### config.mk
export PLATFORM = ihp-sg13g2
export DESIGN_NAME = inst_fetch_flat
export DESIGN_NICKNAME = d
export VERILOG_FILES = /design/src/rtl/inst_fetch_pkg.sv /design/src/rtl/inst_fetch_if.sv /design/src/rtl/inst_fetch_fifo.sv /design/src/rtl/inst_fetch.sv /design/src/flat_wrapper.sv
export SDC_FILE = /design/constraint.sdc
export NUM_CORES = 1
export LEC_CHECK = 0
export ABC_AREA = 1
export BUFFER_PORTS_ARGS = -buffer_cell sg13g2_buf_4
export CAP_MARGIN = 20
export CELL_PAD_IN_SITES_DETAIL_PLACEMENT = 1
export CELL_PAD_IN_SITES_GLOBAL_PLACEMENT = 1
export CORE_MARGIN = 22
export CORE_UTILIZATION = 50
export DETAILED_ROUTE_END_ITERATION = 10
export GPL_TIMING_DRIVEN = 1
export PLACE_DENSITY_LB_ADDON = 0.1
export SYNTH_ARGS = -nofsm -noshare
export SYNTH_HDL_FRONTEND = slang
export SYNTH_SLANG_ARGS = --single-unit
### constraint.sdc
create_clock -name CLOCK -period 11.7 [get_ports CLOCK]
set_input_delay 1.755 -clock CLOCK [delete_from_list [all_inputs] [get_ports CLOCK]]
set_output_delay 1.755 -clock CLOCK [all_outputs]
set_load 0.005 [all_outputs]
### src/rtl/inst_fetch_pkg.sv
// Shared types for the instruction fetch slice: instruction word, fetch FSM
// states and the instruction size in bytes.
package typePack;

  typedef logic [31:0] instruction_t;

  typedef enum logic [1:0] {
    BOOT,
    RUN,
    HALTED
  } fetch_state_t;

  localparam int INST_BYTES = 4;

endpackage

### src/rtl/inst_fetch_if.sv
// Bus bundle between the fetch unit, the instruction memory and the core.
// master is the fetch unit side; slave is the memory/core side.
interface inst_fetch_if;
  import typePack::*;

  logic         MEM_REQ;
  logic [31:0]  MEM_ADDR;
  logic [31:0]  MEM_RDATA;
  instruction_t INST;
  logic [31:0]  INST_PC;
  logic         INST_VALID;
  logic         INST_READY;
  logic         REDIRECT;
  logic [31:0]  REDIRECT_PC;
  logic         HALT;

  modport master (
    output MEM_REQ, MEM_ADDR, INST, INST_PC, INST_VALID,
    input  MEM_RDATA, INST_READY, REDIRECT, REDIRECT_PC, HALT
  );

  modport slave (
    input  MEM_REQ, MEM_ADDR, INST, INST_PC, INST_VALID,
    output MEM_RDATA, INST_READY, REDIRECT, REDIRECT_PC, HALT
  );

endinterface

### src/rtl/inst_fetch_fifo.sv
// Instruction buffer: DEPTH entries of {pc, instruction}, FIFO order,
// with a synchronous flush that empties it in one edge.
module fetch_fifo
  import typePack::*;
#(
  parameter int DEPTH = 4
) (
  input  logic                   CLOCK,
  input  logic                   RESET,
  input  logic                   flush,
  input  logic                   push,
  input  logic [31:0]            push_pc,
  input  instruction_t           push_inst,
  input  logic                   pop,
  output logic [31:0]            head_pc,
  output instruction_t           head_inst,
  output logic [$clog2(DEPTH):0] count
);

  localparam int PW = $clog2(DEPTH);
  localparam logic [PW:0] FULL = (PW+1)'(DEPTH);

  logic [31:0]  pc_mem   [DEPTH];
  instruction_t inst_mem [DEPTH];
  logic [PW-1:0] rd_ptr;
  logic [PW-1:0] wr_ptr;
  logic          do_pop;
  logic          do_push;

  // At full a push is only taken when the head leaves in the same cycle.
  assign do_pop  = pop && (count != '0);
  assign do_push = push && ((count != FULL) || do_pop);

  assign head_pc   = pc_mem[rd_ptr];
  assign head_inst = inst_mem[rd_ptr];

  always_ff @(posedge CLOCK or posedge RESET) begin
    if (RESET) begin
      rd_ptr <= '0;
      wr_ptr <= '0;
      count  <= '0;
      for (int i = 0; i < DEPTH; i++) begin
        pc_mem[i]   <= '0;
        inst_mem[i] <= '0;
      end
    end else if (flush) begin
      rd_ptr <= '0;
      wr_ptr <= '0;
      count  <= '0;
    end else begin
      if (do_push) begin
        pc_mem[wr_ptr]   <= push_pc;
        inst_mem[wr_ptr] <= push_inst;
        wr_ptr           <= wr_ptr + 1'b1;
      end
      if (do_pop) begin
        rd_ptr <= rd_ptr + 1'b1;
      end
      count <= count + {{PW{1'b0}}, do_push} - {{PW{1'b0}}, do_pop};
    end
  end

endmodule

### src/rtl/inst_fetch.sv
// Instruction fetch unit: issues sequential reads to a one-cycle-latency
// memory, buffers responses in fetch_fifo and hands them to the core.
module inst_fetch
  import typePack::*;
#(
  parameter logic [31:0] RESET_PC = 32'h0000_0000,
  parameter int          DEPTH    = 4
) (
  input  logic         CLOCK,
  input  logic         RESET,
  inst_fetch_if.master bus
);

  localparam int CW = $clog2(DEPTH) + 1;
  localparam logic [CW:0] DEPTH_W = (CW+1)'(DEPTH);

  fetch_state_t  state;
  fetch_state_t  state_next;
  logic [31:0]   fetch_pc;
  logic          inflight;
  logic [31:0]   inflight_pc;
  logic [CW-1:0] count;
  logic [CW:0]   demand;
  logic          pop;
  logic          mem_req;

  assign pop    = bus.INST_VALID && bus.INST_READY;
  assign demand = {1'b0, count} + {{CW{1'b0}}, inflight} - {{CW{1'b0}}, pop};

  // A request is only issued when its response is guaranteed a buffer slot.
  assign mem_req = (state == RUN) && !bus.HALT && !bus.REDIRECT && (demand < DEPTH_W);

  assign bus.MEM_REQ    = mem_req;
  assign bus.MEM_ADDR   = fetch_pc;
  assign bus.INST_VALID = (count != '0);

  always_comb begin
    state_next = state;
    if (bus.REDIRECT) begin
      state_next = RUN;
    end else begin
      case (state)
        BOOT:    state_next = RUN;
        RUN:     state_next = bus.HALT ? HALTED : RUN;
        HALTED:  state_next = HALTED;
        default: state_next = BOOT;
      endcase
    end
  end

  // A redirect never coincides with a request, so inflight clears on it too.
  always_ff @(posedge CLOCK or posedge RESET) begin
    if (RESET) begin
      state       <= BOOT;
      fetch_pc    <= {RESET_PC[31:2], 2'b00};
      inflight    <= 1'b0;
      inflight_pc <= '0;
    end else begin
      state    <= state_next;
      inflight <= mem_req;
      if (mem_req) begin
        inflight_pc <= fetch_pc;
      end
      if (bus.REDIRECT) begin
        fetch_pc <= {bus.REDIRECT_PC[31:2], 2'b00};
      end else if (mem_req) begin
        fetch_pc <= fetch_pc + 32'(INST_BYTES);
      end
    end
  end

  fetch_fifo #(
    .DEPTH(DEPTH)
  ) u_fifo (
    .CLOCK     (CLOCK),
    .RESET     (RESET),
    .flush     (bus.REDIRECT),
    .push      (inflight),
    .push_pc   (inflight_pc),
    .push_inst (bus.MEM_RDATA),
    .pop       (pop),
    .head_pc   (bus.INST_PC),
    .head_inst (bus.INST),
    .count     (count)
  );

endmodule
### src/flat_wrapper.sv
// flat-port wrapper written by rule: the top's interface ports become plain ports
module inst_fetch_flat import typePack::*;
#(
  parameter logic [31:0] RESET_PC = 32'h0000_0000,
  parameter int          DEPTH    = 4
)
  (CLOCK, RESET, bus_MEM_REQ, bus_MEM_ADDR, bus_INST, bus_INST_PC, bus_INST_VALID, bus_MEM_RDATA, bus_INST_READY, bus_REDIRECT, bus_REDIRECT_PC, bus_HALT);
  inst_fetch_if bus_i ();
  input  logic CLOCK;
  input  logic RESET;
  output wire logic [$bits(bus_i.MEM_REQ)-1:0] bus_MEM_REQ;
  output wire logic [$bits(bus_i.MEM_ADDR)-1:0] bus_MEM_ADDR;
  output wire logic [$bits(bus_i.INST)-1:0] bus_INST;
  output wire logic [$bits(bus_i.INST_PC)-1:0] bus_INST_PC;
  output wire logic [$bits(bus_i.INST_VALID)-1:0] bus_INST_VALID;
  input wire logic [$bits(bus_i.MEM_RDATA)-1:0] bus_MEM_RDATA;
  input wire logic [$bits(bus_i.INST_READY)-1:0] bus_INST_READY;
  input wire logic [$bits(bus_i.REDIRECT)-1:0] bus_REDIRECT;
  input wire logic [$bits(bus_i.REDIRECT_PC)-1:0] bus_REDIRECT_PC;
  input wire logic [$bits(bus_i.HALT)-1:0] bus_HALT;
  assign bus_MEM_REQ = bus_i.MEM_REQ;
  assign bus_MEM_ADDR = bus_i.MEM_ADDR;
  assign bus_INST = bus_i.INST;
  assign bus_INST_PC = bus_i.INST_PC;
  assign bus_INST_VALID = bus_i.INST_VALID;
  assign bus_i.MEM_RDATA = bus_MEM_RDATA;
  assign bus_i.INST_READY = bus_INST_READY;
  assign bus_i.REDIRECT = bus_REDIRECT;
  assign bus_i.REDIRECT_PC = bus_REDIRECT_PC;
  assign bus_i.HALT = bus_HALT;
  inst_fetch #(.RESET_PC(RESET_PC), .DEPTH(DEPTH)) u_core (.CLOCK(CLOCK), .RESET(RESET), .bus(bus_i));
endmodule
Word level (Yosys, flattened, before mapping)
Cells that the tools add are included.
- register bits: 330
- word-level logic and storage cells: 68
- bits of input ports: 69
- output and inout bits: 98
- mux-type cells: 20
- equality and inequality tests: 3
- bitwise operators: 3
- add/subtract/negate cells: 7
- reductions and logical operators: 16
- order comparisons: 4
- operators by type and width (operator ; number):
    $bwmux W128 ; 2
    $mux W32 ; 7
    $bmux W32 S2 ; 2
    $demux W32 S2 ; 1
    $add A32 B3 Y32 const B ; 1
    $mux W2 ; 6
    $logic_and A1 B1 Y1 ; 7
    $ge A3 B3 Y1 const B ; 2
    $not A2 Y3 ; 2
    $pmux W2 S3 ; 1
    $reduce_bool A2 Y1 ; 3
    $add A2 B1 Y2 const B ; 2
    $add A3 B1 Y4 ; 1
    $lt A4 B3 Y1 const B ; 1
    $sub A4 B1 Y4 ; 1
    $add A3 B1 Y3 ; 1
    $lt A3 B1 Y1 const B ; 1
    $mux W3 ; 1
    $ne A3 B3 Y1 const B ; 1
    $reduce_bool A3 Y1 ; 1
    $sub A3 B1 Y3 ; 1
    $eq A2 B1 Y1 const B ; 1
    $eq A2 B2 Y1 const B ; 1
    $logic_not A1 Y1 ; 2
    other kinds (4) ; 4

Logic depth before layout (Yosys ltp)
Gate-level depths: netlist of run 1.
- depth after elaboration: 8
- depth in mapped cells: 16

By module
A second synthesis of run 1 with hierarchy kept.
- cells, all modules: 1636
- area, all modules: 27905.9 µm²
- by module, submodules not included (module ; instances ; cells each ; area an instance (µm²)):
    fetch_fifo ; 1 ; 1312 ; 22512.5
    inst_fetch ; 1 ; 324 ; 5393.4

Least setup slack after synthesis of run 1
Ideal clock, no wire load.
- path kind: input port to output port
- start point: input port bus_INST_READY
- end point: output port bus_MEM_REQ
- slack: 7189 ps
- stages on the path: 11
- path buffers: 2
- data required time: 9945 ps
- arrival: 2756 ps
- path through: nand2_1 > nor2_1 > a21oi_1 > nor3_1 > inv_1 > o21ai_1 > xnor2_1 > nand2_1 > buf_1 > inv_1 > buf_2
- cells in the longest elaborated chain, start to end: 4
- RTL lines (item ; line ; RTL):
    from (decl) ; flat_wrapper.sv:17 ; input wire logic [$bits(bus_i.INST_READY)-1:0] bus_INST_READY;
    $logic_and A1 B1 Y1 ; inst_fetch.sv:27 ; assign pop = bus.INST_VALID && bus.INST_READY;
    $sub A4 B1 Y4 ; inst_fetch.sv:28 ; assign demand = {1'b0, count} + {{CW{1'b0}}, inflight} - {{CW{1'b0}}, pop};
    $lt A4 B3 Y1 ; inst_fetch.sv:31 ; assign mem_req = (state == RUN) && !bus.HALT && !bus.REDIRECT && (demand < DEPTH_W);
    $logic_and A1 B1 Y1 ; inst_fetch.sv:31 ;
    to (decl) ; flat_wrapper.sv:11 ; output wire logic [$bits(bus_i.MEM_REQ)-1:0] bus_MEM_REQ;
No other way between the ends.

Worst setup path after layout of run 1
Ends and elaborated chain as after synthesis.

==> results of run 1 <==
## synth_stat cells, types with 2 or more instances
library cell     number  area, um^2
sg13g2_nand2_1      451        3270
sg13g2_nand2b_1       4        36.3
sg13g2_a21oi_1      135        1220
sg13g2_nor2_1        18         131
sg13g2_nand2_2        4        43.5
sg13g2_o21ai_1      290        2630
sg13g2_nor3_1         9        81.6
sg13g2_buf_1        116         842
sg13g2_xnor2_1        9         131
sg13g2_dfrbpq_1     318       15600
sg13g2_and2_1         2        18.1
sg13g2_nand3_1       38         345
sg13g2_nor3_2         5        81.6
sg13g2_inv_1        107         582
sg13g2_nand4_1        3        32.7
sg13g2_a22oi_1       81         879
sg13g2_inv_2          5        36.3
## metal layers
metal	GRT usage (%)	wire (um)	vias up	part of all wire [%]
Metal1	-	-	6216	-
Metal2	23.5	29000	5600	54
Metal3	15.1	24100	82	45
Metal4	0	417	0	0.78
Metal5	0	0	-	0
## critical path, cell delays in order
cell,delay [ps]
sg13g2_buf_4,70
sg13g2_nand2_1,110
sg13g2_nor2_1,160
sg13g2_a21oi_1,100
sg13g2_nor3_1,160
sg13g2_inv_1,80
sg13g2_o21ai_1,70
sg13g2_xnor2_1,130
sg13g2_nand2_1,220
sg13g2_inv_1,190
sg13g2_buf_4,140
## metrics by stage
stage	cell area [um^2]	hold slack [ps]	setup WS (ps)
2_1_floorplan	26100	247	4380
3_3_place_gp	29000	262	6860
3_5_place_dp	29000	280	6790
4_1_cts	31100	289	6770
5_1_grt	31100	298	6630
6_report	31100	287	6770
## worst min-delay path by stage
stage / cells after the start / slack, ps / from / endpoint
after detailed placement: 1 / 280 / u_core.state[1] / u_core.state[1]
final: 2 / 290 / u_core.inflight_pc[9] / u_core.inflight_pc[9]
after global placement: 1 / 260 / u_core.state[1] / u_core.state[1]
after CTS: 1 / 290 / u_core.state[1] / u_core.state[1]
after floorplan: 1 / 250 / u_core.state[0] / u_core.state[1]
after global routing: 2 / 300 / u_core.u_fifo.pc_mem[27] / u_core.u_fifo.pc_mem[27]
## registers in the layout, indices dropped and copies added (netlist names)
signal                  cells
u_core.bus.MEM_ADDR        30
u_core.inflight             1
u_core.inflight_pc         30
u_core.state                2
u_core.u_fifo.count         3
u_core.u_fifo.inst_mem    128
u_core.u_fifo.pc_mem      120
u_core.u_fifo.rd_ptr        2
u_core.u_fifo.wr_ptr        2
## layout make-up
cell class / count / area, um^2
fillers: 3292 / 20600
flip-flops and latches: 318 / 15600
multi-input cells: 1056 / 9000
repair buffers: 363 / 3800
clock buffers: 49 / 2030
inverters: 113 / 630
tie cells: 4 / 29.0
clock inverters: 1 / 7.26
## power groups by stage
| stage | logic (mW) | clock network [mW] | registers [mW] |
|---|---|---|---|
| 6_report | 0.700 | 0.854 | 1.92 |
| 5_1_grt | 0.790 | 0.899 | 1.94 |
| 4_1_cts | 0.717 | 0.862 | 1.92 |
| 3_5_place_dp | 0.709 | 0 | 1.93 |
| 3_3_place_gp | 0.687 | 0 | 1.92 |
| 2_1_floorplan | 0.358 | 0 | 1.93 |
## kinds of logic (layout without fill, tap and decap cells)
logic type             count (synthesis)  after routing  share of synthesized area, %
flip-flops                           318            318                          59.7
buffers and inverters                232            526                          5.82
multiplexers                           1              1                        0.0695
AND/OR/NAND/NOR                      539            539                          15.7
other                                  1              4                        0.0278
AO/OA/AOI/OAI                        506            506                          18.1
XOR/XNOR                              10             10                         0.556
==> results by stage, run 1 <==
Timing:
- The maximum operating frequency is 0.203 GHz.
- Setup violations remaining at the end of the flow were counted as 0.
- The count of pins over their slew limit was 0.
- The worst max-slew margin expressed relative to the limit is 84.3%.
- The max-fanout violation count is 0.
- The number of hold violations in the final report was 0.
- Setup repair after global routing left no endpoint under its margin.
- At the pin with the least slew margin, the transition time is 394 ps.
- Across the routed clock network, the largest skew measured is 7.12 ps.
- The final-layout setup total negative slack is 0 ps.
- The share of the clock period used by the worst path is 42.1%.
- Subtracting the final worst setup slack from the clock period gives 4930 ps.

Drt:
- For this run, design rule violations remaining after detail routing come to 0.
- The via density per instance is 6.25.
- The length of the first detailed-routing pass in iterations is 4.
- The number of design-rule violations left by the first detailed-router iteration is 437.
- The antenna violation net count after detailed routing is 0.
- The average wire per cell in the routed design is 28.1 um.
- The final layout contains routed wiring with a total length of 53500 um.
- The detailed router placed 11.9k vias in this run.

GRT:
- The global-route usage over all layers is 9.43%.
- The number of global-route vias before repair is 12.8k.
- The initial antenna violation count is 0.
- The pin count of the biggest net entering global routing is 9.
- For this run the aggregate overflow at the end of global routing stands at 0.
- The first-pass GRT wire length is 84700 um.

Worst setup path:
- The biggest fanout along the worst timing path is 8.
- For the worst flop-to-flop path, the logic depth is 16.
- The path type of the worst setup path is input pin to primary output.
- The reg2reg setup slack is 8810 ps.
- The data arrival at the endpoint of the critical path is 3180 ps.
- The beginning of the worst register-to-register path is u_core.bus.MEM_ADDR[2].
- Data on the critical path is required at its endpoint by 9950 ps.
- The worst setup path is captured at a primary output.
- The launching element of the worst setup path is bus_INST_READY.
- Following the worst setup path forward leads to its endpoint at bus_MEM_REQ.
- STA classifies the critical path startpoint as an input pin.
- The endpoint of the lowest-slack register-to-register path is u_core.bus.MEM_ADDR[31].

Power:
- The analysis attributes to cell leakage a power of 1310 nW.
- The total power of the final layout is 3.47 mW.
- The maximum vdd drop is 1.40 mV.
- For this design the ratio of total power to cell area is 112 nW/um^2.
- In this run, the clock network consumes 24.6% of the power.
- The internal power of the cells totals 2.69 mW.
- The part of the total power dissipated in combinational logic is 20.2%.
- Registers are responsible for 55.3% of the overall power.
- The switching power of the nets is 780 uW.
- The switching power share of the total is 22.5%.

Layout:
- 0 antenna diodes ended up in the layout.
- The library cells used most frequently in the layout, excluding fill and tap cells, are sg13g2_nand2_1 (451), sg13g2_dfrbpq_1 (318), sg13g2_o21ai_1 (290), sg13g2_buf_1 (203), sg13g2_buf_4 (160).
- For this run, the post-layout net count is 1974.
- The post-route netlist has 11.9% of its cells at a drive strength greater than 1.
- Leaving out fill and tap cells, the most frequent cell in the layout is sg13g2_nand2_1.
- The finished layout holds 1904 standard cells, fillers aside.
- Compared with the post-synthesis result, the final layout area differs by 19.0%.
- The post-route core utilization is 60.1%.

Placement:
- The half-perimeter wire length of the detailed placement result is 40900 um.
- The number of input and output port buffers inserted is 160.
- Including well taps, the total number of placed cells is 1854.
- The global placer's final weighted congestion is 0.536.

CTS:
- Gates resized during post-CTS repair numbered 0.
- The root buffer cell is sg13g2_buf_8.
- The clock tree from TritonCTS is built.
- Clock-pin slew was measured on the worst setup and hold paths at 20 ps.
- The H-tree was split into 3 levels.
- The number of buffers inserted to repair setup after CTS is 0.
- The clock drives 318 sinks.
- The number of buffers on the longest clock path is 3.
- The hold-fix buffer count after cts is 0.
- The worst-skew pair later-pin latency is 310 ps.
- TritonCTS created 49 clock buffers.

Floorplan:
- The x dimension of the die is 272 um.
- The die boundary height is 272 um.
- After floorplanning, the core was sized to cover 51700 um^2.
- The starting density of the core is 50.5%.
- The die covers 74300 um^2.
- The tapcell count is 0.
- The total number of placement rows is 60.
- The number of top-level pins is 167.

Synthesis:
- Dividing the synthesized area by the synthesized cell count gives 16.2 um^2.
- Counting flops and latches in the post-synthesis netlist gives 318.
- The total number of yosys warnings is 1.
- The cell area that synthesis handed to floorplanning was 26100 um^2.
- The share of the Yosys chip area taken by registers is 59.7%.
- Among all flip-flop cells after synthesis, the most frequent one is sg13g2_dfrbpq_1.
- The number of instances in the synthesized netlist is 1607.
- Counting distinct cell types in the post-synthesis netlist gives 29.

Min path:
- The worst hold path belongs to the class flop to flop.

Status:
- The run finished with clean final reports.

Run:
- The count of maximum capacitance violations is 0.
Power figures use the tool's default switching activity.
==> inputs of run 2 (changes only) <==
--- a/config.mk
+++ b/config.mk
@@ -11,7 +11,7 @@
 export CELL_PAD_IN_SITES_DETAIL_PLACEMENT = 1
 export CELL_PAD_IN_SITES_GLOBAL_PLACEMENT = 1
 export CORE_MARGIN = 22
-export CORE_UTILIZATION = 50
+export CORE_UTILIZATION = 47
 export DETAILED_ROUTE_END_ITERATION = 10
 export GPL_TIMING_DRIVEN = 1
 export PLACE_DENSITY_LB_ADDON = 0.1
==> constraint.sdc (replaced) <==
create_clock -name CLOCK -period 5.2 [get_ports CLOCK]
set_input_delay 0.78 -clock CLOCK [delete_from_list [all_inputs] [get_ports CLOCK]]
set_output_delay 0.78 -clock CLOCK [all_outputs]
set_load 0.005 [all_outputs]
==> run 2 against run 1 <==
  * Sequential power up 130%
  * Critical path depth unchanged
  * Power up 120%
  * Combinational power up 120%
  * Non-clock buffer count unchanged
  * Flip-flop and latch count unchanged
  * Sequential share of layout area about the same
  * Register-to-register slack worse by 6500 ps
  * Final area about the same
  * Clock power up 130%
  * Via count about the same
  * Largest power group unchanged
  * Highest routed layer unchanged
==> results by stage, run 2 (synthesis gave the netlist of run 1 again) <==
Layout:
- The area growth from synthesis to layout is 19.0% (about the same).
- The number of flip-flops under the largest register name is 128 (unchanged).
- The final net count is 1974 (unchanged).
- The fraction of final layout cells with drive strength greater than 1 was 12.0% (was 11.9%).
- The number of inserted filler cells in the final layout is 3557 (was 3292).
- Registers with the highest flip-flop counts: u_core.u_fifo.inst_mem x128, u_core.u_fifo.pc_mem x120 (unchanged).
- The top register by number of flip-flops is u_core.u_fifo.inst_mem (unchanged).
- Top library cells by usage in the layout, fill and taps aside: sg13g2_nand2_1 (451), sg13g2_dfrbpq_1 (318), sg13g2_o21ai_1 (290), sg13g2_buf_1 (203), sg13g2_buf_4 (160) (unchanged).
- The most frequent standard cell in the layout excluding fill and tap cells is sg13g2_nand2_1 (unchanged).
- The diode insertion count for antenna repair is 0 (unchanged).
- The post-route core utilization is 56.4% (was 60.1%).

Power:
- The part of the power in the clock network came to 24.7% (was 24.6%).
- The internal cell power is 6.06 mW (was 2.69 mW).
- The power density of the placed cells was 251 nW/um^2 (was 112 nW/um^2).
- The part of the total power dissipated in combinational logic came to 20.0% (was 20.2%).
- The sequential fraction of design power is 55.3% (about the same).
- The switching power share of the total is 22.4% (was 22.5%).
- The static leakage came to 1530 nW (was 1310 nW).
- The maximum vdd drop is 3.70 mV (was 1.40 mV).
- The switching power of the nets was 1.75 mW (was 780 uW).

Timing:
- The number of hold violations in the final report is 0 (unchanged).
- For this run, the top clock speed supported by timing is 0.344 GHz.
- The share of the clock period used by the worst path is 55.8%.
- The total setup violations reported at the end of the flow was 0 (unchanged).
- The maximum clock skew at final layout was 8.22 ps (was 7.12 ps).
- The max-fanout violation count is 0 (unchanged).
- The post-layout worst setup margin is 2300 ps (was 6770 ps).
- Setup repair after global routing missed its margin: no (unchanged).
- The final-layout setup total negative slack was 0 ps (unchanged).
- The slew of the pin with the lowest slew margin was 377 ps (was 394 ps).
- The post-layout minimum cycle time is 2900 ps.
- The count of pins over their slew limit came to 0 (unchanged).
- The worst max-slew margin expressed relative to the limit is 84.9% (was 84.3%).

Floorplan:
- The tapcell count is 0 (unchanged).
- The die boundary height is 280 um (was 272 um).
- The x dimension of the die is 280 um (was 272 um).
- The number of top-level pins is 167 (unchanged).
- The total number of placement rows is 62 (was 60).
- The starting density of the core is 47.4% (was 50.5%).
- The core area was 55100 um^2 (was 51700 um^2).
- The area enclosed by the die boundary is 78200 um^2 (was 74300 um^2).

Drt:
- The average wire per cell in the routed design is 28.1 um (about the same).
- The via density per instance is 6.25 (about the same).
- The routed via count is 11.9k (about the same).
- The wire length after detailed routing came to 53500 um (about the same).
- The number of DRC violations after detailed routing is 0 (unchanged).
- The antenna violation net count after detailed routing was 0 (unchanged).
- The length of the first detailed-routing pass in iterations is 4 (unchanged).
- The number of design-rule violations left by the first detailed-router iteration is 471 (was 437).

CTS:
- The worst-skew pair later-pin latency is 310 ps (about the same).
- The count of cells resized by post-cts repair came to 0 (unchanged).
- The clock tree from TritonCTS was built (unchanged).
- The clock-pin slew of the registers on the worst-case setup and hold paths is 30 ps (was 20 ps).
- The number of buffers inserted to repair setup after CTS is 0 (unchanged).
- The root buffer cell is sg13g2_buf_8 (unchanged).
- The TritonCTS sink count came to 318 (unchanged).
- The number of buffers on the longest clock path is 3 (unchanged).
- The total CTS buffers was 49 (unchanged).
- The hold-fix buffer count after cts came to 0 (unchanged).
- The number of H-tree branching levels is 3 (unchanged).

Min path:
- The kind of path behind the tightest hold check is flop to flop (unchanged).
- The cell depth of the worst min-delay path is 1 (was 2).

Worst setup path:
- The count of cells along the worst register-to-register path is 16 (unchanged).
- The path type of the worst setup path is input pin to primary output (unchanged).
- The sort of element at the start of the critical path is an input pin (unchanged).
- The required time at the endpoint of the critical path came to 4420 ps (was 9950 ps).
- The data arrival at the endpoint of the critical path is 2120 ps (was 3180 ps).
- The biggest fanout along the worst timing path was 8 (unchanged).
- The kind of end point of the critical path is a primary output (unchanged).

Placement:
- The number of input and output port buffers inserted is 160 (unchanged).
- The half-perimeter wire length of the detailed placement result is 41200 um (was 40900 um).
- The pre-CTS worst setup slack is 2280 ps (was 6790 ps).
- The global placer's final weighted congestion was 0.529 (was 0.536).

GRT:
- The global-route usage over all layers came to 9.03% (was 9.43%).
- The pin count of the biggest net entering global routing is 9 (unchanged).
- The first-pass GRT wire length was 85600 um (was 84700 um).
- The initial antenna violation count was 0 (unchanged).
- The number of global-route vias before repair is 13.0k (was 12.8k).
- The total congestion overflow is 0 (unchanged).

Run:
- The count of maximum capacitance violations came to 0 (unchanged).

Status:
- Result of the run: finished, final reports clean (unchanged).
run 2: cell types whose count changed in the layout (fill, tap and decap cells not counted):
cell          change
sg13g2_inv_1      -1
sg13g2_inv_2      +1
run 2: area by class of cell:
class | count | area, um^2 | area share, %
Sequential cell | 318 | 15600 | 50.1
Clock buffer | 49 | 2030 | 6.52
Inverter | 113 | 631 | 2.03
Clock inverter | 1 | 7.26 | 0.0234
Multi-Input combinational cell | 1056 | 9000 | 29.0
Tie cell | 4 | 29.0 | 0.0934
Timing Repair Buffer | 363 | 3800 | 12.2
run 2: worst max-delay path, cell delays in order:
cell	delay, ps
sg13g2_buf_4	70
sg13g2_nand2_1	100
sg13g2_nor2_1	150
sg13g2_a21oi_1	100
sg13g2_nor3_1	150
sg13g2_inv_1	70
sg13g2_o21ai_1	50
sg13g2_xnor2_1	130
sg13g2_nand2_1	210
sg13g2_inv_1	170
sg13g2_buf_4	130
run 2: worst paths after layout:
| path | slack (ps) | endpoint | startpoint |
|---|---|---|---|
| max in group asynchronous | 3220 | u_core.u_fifo.inst_mem[58] | RESET |
| min in group asynchronous | 750 | u_core.inflight_pc[23] | RESET |
| max reg2reg | 2360 | u_core.bus.MEM_ADDR[31] | u_core.bus.MEM_ADDR[2] |
| min reg2reg | 280 | u_core.state[1] | u_core.state[0] |
| min | 280 | u_core.state[1] | u_core.state[0] |
| max | 2300 | bus_MEM_REQ | bus_INST_READY |
run 2: per-layer routing:
metal | share of wire (%) | routed length (um) | global-route usage, % | up-vias
Metal1 | - | - | - | 6202
Metal2 | 53 | 28300 | 21.9 | 5630
Metal3 | 46 | 24700 | 14.9 | 74
Metal4 | 0.76 | 409 | 0 | 0
Metal5 | 0 | 0 | 0 | -
run 2: power groups by stage:
| stage | registers [mW] | clock network, mW | logic [mW] |
|---|---|---|---|
| floorplan | 4.30 | 0 | 0.806 |
| global placement | 4.34 | 0 | 1.55 |
| detailed placement | 4.35 | 0 | 1.60 |
| CTS | 4.32 | 1.95 | 1.61 |
| global route | 4.37 | 2.03 | 1.78 |
| finish | 4.32 | 1.93 | 1.56 |
run 2: stage by stage:
step / power [mW] / instance area (um^2) / hold WS [ps] / cells
6_report: 7.81 / 31100 / 279 / 1904
2_1_floorplan: 5.11 / 26100 / 247 / 1610
4_1_cts: 7.88 / 31100 / 280 / 1904
3_5_place_dp: 5.95 / 29000 / 272 / 1854
5_1_grt: 8.18 / 31100 / 297 / 1904
3_3_place_gp: 5.89 / 29000 / 256 / 1854
==> inputs of run 3 (changes only) <==
--- a/config.mk
+++ b/config.mk
@@ -11,7 +11,7 @@
 export CELL_PAD_IN_SITES_DETAIL_PLACEMENT = 1
 export CELL_PAD_IN_SITES_GLOBAL_PLACEMENT = 1
 export CORE_MARGIN = 22
-export CORE_UTILIZATION = 47
+export CORE_UTILIZATION = 42
 export DETAILED_ROUTE_END_ITERATION = 10
 export GPL_TIMING_DRIVEN = 1
 export PLACE_DENSITY_LB_ADDON = 0.1
==> constraint.sdc (replaced) <==
create_clock -name CLOCK -period 2.6 [get_ports CLOCK]
set_input_delay 0.39 -clock CLOCK [delete_from_list [all_inputs] [get_ports CLOCK]]
set_output_delay 0.39 -clock CLOCK [all_outputs]
set_load 0.005 [all_outputs]
==> run 3 against run 2 <==
  * Cell count grew 2.0%
  * Clock skew grew 1.3 ps
  * Critical path depth up 5
  * Highest routed layer unchanged
==> results by stage, run 3 (synthesis gave the netlist of run 1 again) <==
Layout:
- The top register by number of flip-flops is u_core.u_fifo.inst_mem (unchanged).
- The number of flip-flops under the largest register name is 128 (unchanged).
- The post-route core utilization came to 51.3% (was 56.4%).
- The number of inserted filler cells in the final layout is 4021 (was 3557).
- The most frequent standard cell in the layout excluding fill and tap cells is sg13g2_nand2_1 (unchanged).
- The diode insertion count for antenna repair is 0 (unchanged).
- The fraction of final layout cells with drive strength greater than 1 is 12.7% (was 12.0%).
- The area growth from synthesis to layout is 20.3% (was 19.0%).
- Top library cells by usage in the layout, fill and taps aside: sg13g2_nand2_1 (451), sg13g2_dfrbpq_1 (318), sg13g2_o21ai_1 (290), sg13g2_buf_1 (224), sg13g2_buf_4 (162) (was sg13g2_nand2_1 (451), sg13g2_dfrbpq_1 (318), sg13g2_o21ai_1 (290), sg13g2_buf_1 (203), sg13g2_buf_4 (160)).
- The final instance count without filler cells came to 1943 (was 1904).
- The final net count is 2013 (was 1974).
- Registers with the highest flip-flop counts: u_core.u_fifo.inst_mem x128, u_core.u_fifo.pc_mem x120 (unchanged).
- The footprint of the multi-input gates is 9000 um^2 (unchanged).
- The sequential cell area in the final layout came to 15600 um^2 (unchanged).

GRT:
- The total congestion overflow is 0 (unchanged).
- The first-pass GRT wire length is 87400 um (was 85600 um).
- The pin count of the biggest net entering global routing was 9 (unchanged).
- The initial antenna violation count is 0 (unchanged).
- The number of global-route vias before repair came to 13.1k (was 13.0k).
- The global-route usage over all layers is 8.45% (was 9.03%).

Worst setup path:
- The required time at the endpoint of the critical path was 2790 ps (was 4420 ps).
- The sort of element at the start of the critical path is a flop (was input pin).
- The path type of the worst setup path is flop to flop (was input pin to primary output).
- The data arrival at the endpoint of the critical path is 2480 ps (was 2120 ps).
- The kind of end point of the critical path is a flop (was primary output).
- The reg2reg setup slack is 310 ps (was 2360 ps).
- The biggest fanout along the worst timing path is 4 (was 8).

Drt:
- The Metal2 wire length is 29500 um (was 28300 um).
- The number of DRC violations after detailed routing is 0 (unchanged).
- The wire length after detailed routing is 56000 um (was 53500 um).
- The routed via count was 11.9k (about the same).
- The antenna violation net count after detailed routing came to 0 (unchanged).
- The routed length on Metal3 is 26200 um (was 24700 um).
- The average wire per cell in the routed design is 28.8 um (was 28.1 um).
- The sum of Metal4 wire segment lengths after detailed routing was 259 um (was 409 um).
- The uppermost layer routed is Metal4 (unchanged).
- The length of the first detailed-routing pass in iterations is 4 (unchanged).
- The number of design-rule violations left by the first detailed-router iteration came to 469 (was 471).
- The via density per instance is 6.11 (was 6.25).

Timing:
- The worst path uses 88.2% of the clock period.
- The max-fanout violation count is 0 (unchanged).
- The post-layout minimum cycle time is 2290 ps.
- The final-layout setup total negative slack came to 0 ps (unchanged).
- Timing would allow up to 0.436 GHz.
- The number of hold violations in the final report came to 0 (unchanged).
- The count of pins over their slew limit is 0 (unchanged).
- The total setup violations reported at the end of the flow was 0 (unchanged).
- Setup repair after global routing missed its margin: no (unchanged).
- The maximum clock skew at final layout is 9.56 ps (was 8.22 ps).
- The worst max-slew margin expressed relative to the limit is 79.9% (was 84.9%).
- The slew of the pin with the lowest slew margin was 505 ps (was 377 ps).

CTS:
- The TritonCTS sink count is 318 (unchanged).
- The clock-pin slew of the registers on the worst-case setup and hold paths is 30 ps (about the same).
- The count of cells resized by post-cts repair is 0 (unchanged).
- The number of H-tree branching levels is 3 (unchanged).
- The root buffer cell is sg13g2_buf_8 (unchanged).
- The hold-fix buffer count after cts is 0 (unchanged).
- The total CTS buffers came to 49 (unchanged).
- The number of buffers inserted to repair setup after CTS was 0 (unchanged).
- The clock tree from TritonCTS is built (unchanged).
- The number of buffers on the longest clock path is 3 (unchanged).
- The worst-skew pair later-pin latency is 310 ps (about the same).

Floorplan:
- The core area is 61200 um^2 (was 55100 um^2).
- The total number of placement rows is 65 (was 62).
- The number of top-level pins was 167 (unchanged).
- The x dimension of the die is 293 um (was 280 um).
- The die boundary height is 293 um (was 280 um).
- The tapcell count was 0 (unchanged).
- The area enclosed by the die boundary was 86000 um^2 (was 78200 um^2).
- The starting density of the core was 42.7% (was 47.4%).

Power:
- The power density of the placed cells is 501 nW/um^2 (was 251 nW/um^2).
- The static leakage is 1890 nW (was 1530 nW).
- The maximum vdd drop is 42.2 mV (was 3.70 mV).

Placement:
- The half-perimeter wire length of the detailed placement result was 43100 um (was 41200 um).
- The number of input and output port buffers inserted is 160 (unchanged).
- The placed cell count came to 1891 (was 1854).
- The global placer's final weighted congestion was 0.529 (about the same).

Min path:
- The kind of path behind the tightest hold check is input pin to flop (was flop to flop).

Status:
- Result of the run: finished, final reports clean (unchanged).

Run:
- The count of maximum capacitance violations was 0 (unchanged).
run 3: path summary, 6_finish.rpt:
kind | startpoint | endpoint | cells past startpoint
worst max-delay path | u_core.bus.MEM_ADDR[3] | u_core.bus.MEM_ADDR[31] | 16
worst min-delay path | bus_REDIRECT_PC[11] | u_core.bus.MEM_ADDR[11] | 3
worst max register to register | u_core.bus.MEM_ADDR[3] | u_core.bus.MEM_ADDR[31] | 16
worst min register to register | u_core.state[1] | u_core.state[1] | 1
max in group asynchronous | RESET | u_core.u_fifo.inst_mem[41] | 6
min in group asynchronous | RESET | u_core.bus.MEM_ADDR[27] | 2
run 3: power breakdown:
group	switching [mW]	total (mW)	internal (mW)
combinational	1.76	3.20	1.44
clock	1.40	3.89	2.48
sequential	0.429	8.64	8.21
total	3.59	15.7	12.1
run 3: area by class of cell:
| class | count | area share, % |
|---|---|---|
| flip-flops and latches | 318 | 49.6 |
| multi-input cells | 1056 | 28.7 |
| clock inverters | 1 | 0.0231 |
| tie cells | 4 | 0.0924 |
| clock buffers | 49 | 6.45 |
| inverters | 113 | 2.02 |
| repair buffers | 402 | 13.2 |
run 3: critical path: stages (launching register included):
cell	delay [ps]
sg13g2_dfrbpq_1	220
sg13g2_nand2_2	110
sg13g2_nor3_2	120
sg13g2_nand4_1	200
sg13g2_nor3_2	130
sg13g2_nand4_1	170
sg13g2_nor3_2	150
sg13g2_nand4_1	180
sg13g2_nor3_2	180
sg13g2_nand3_1	160
sg13g2_nor3_2	150
sg13g2_nand2_2	110
sg13g2_inv_1	50
sg13g2_nand3_1	110
sg13g2_nand2b_2	50
sg13g2_nand2_1	50
sg13g2_nand2_1	30
run 3: per-layer routing:
| layer | track usage [%] | vias up |
|---|---|---|
| Metal4 | 0 | 0 |
| Metal5 | 0 | - |
| Metal1 | - | 6304 |
| Metal2 | 20.0 | 5504 |
| Metal3 | 14.3 | 66 |
run 3: per-stage QoR:
stage               setup WS, ps  cell area [um^2]  hold slack, ps  power [mW]
global route               0.357             31400             229        16.5
CTS                          197             31400             238        15.9
floorplan                    354             26100             247        10.2
global placement             301             29400             265        11.9
finish                       308             31400             274        15.7
detailed placement           217             29400             268        12.0
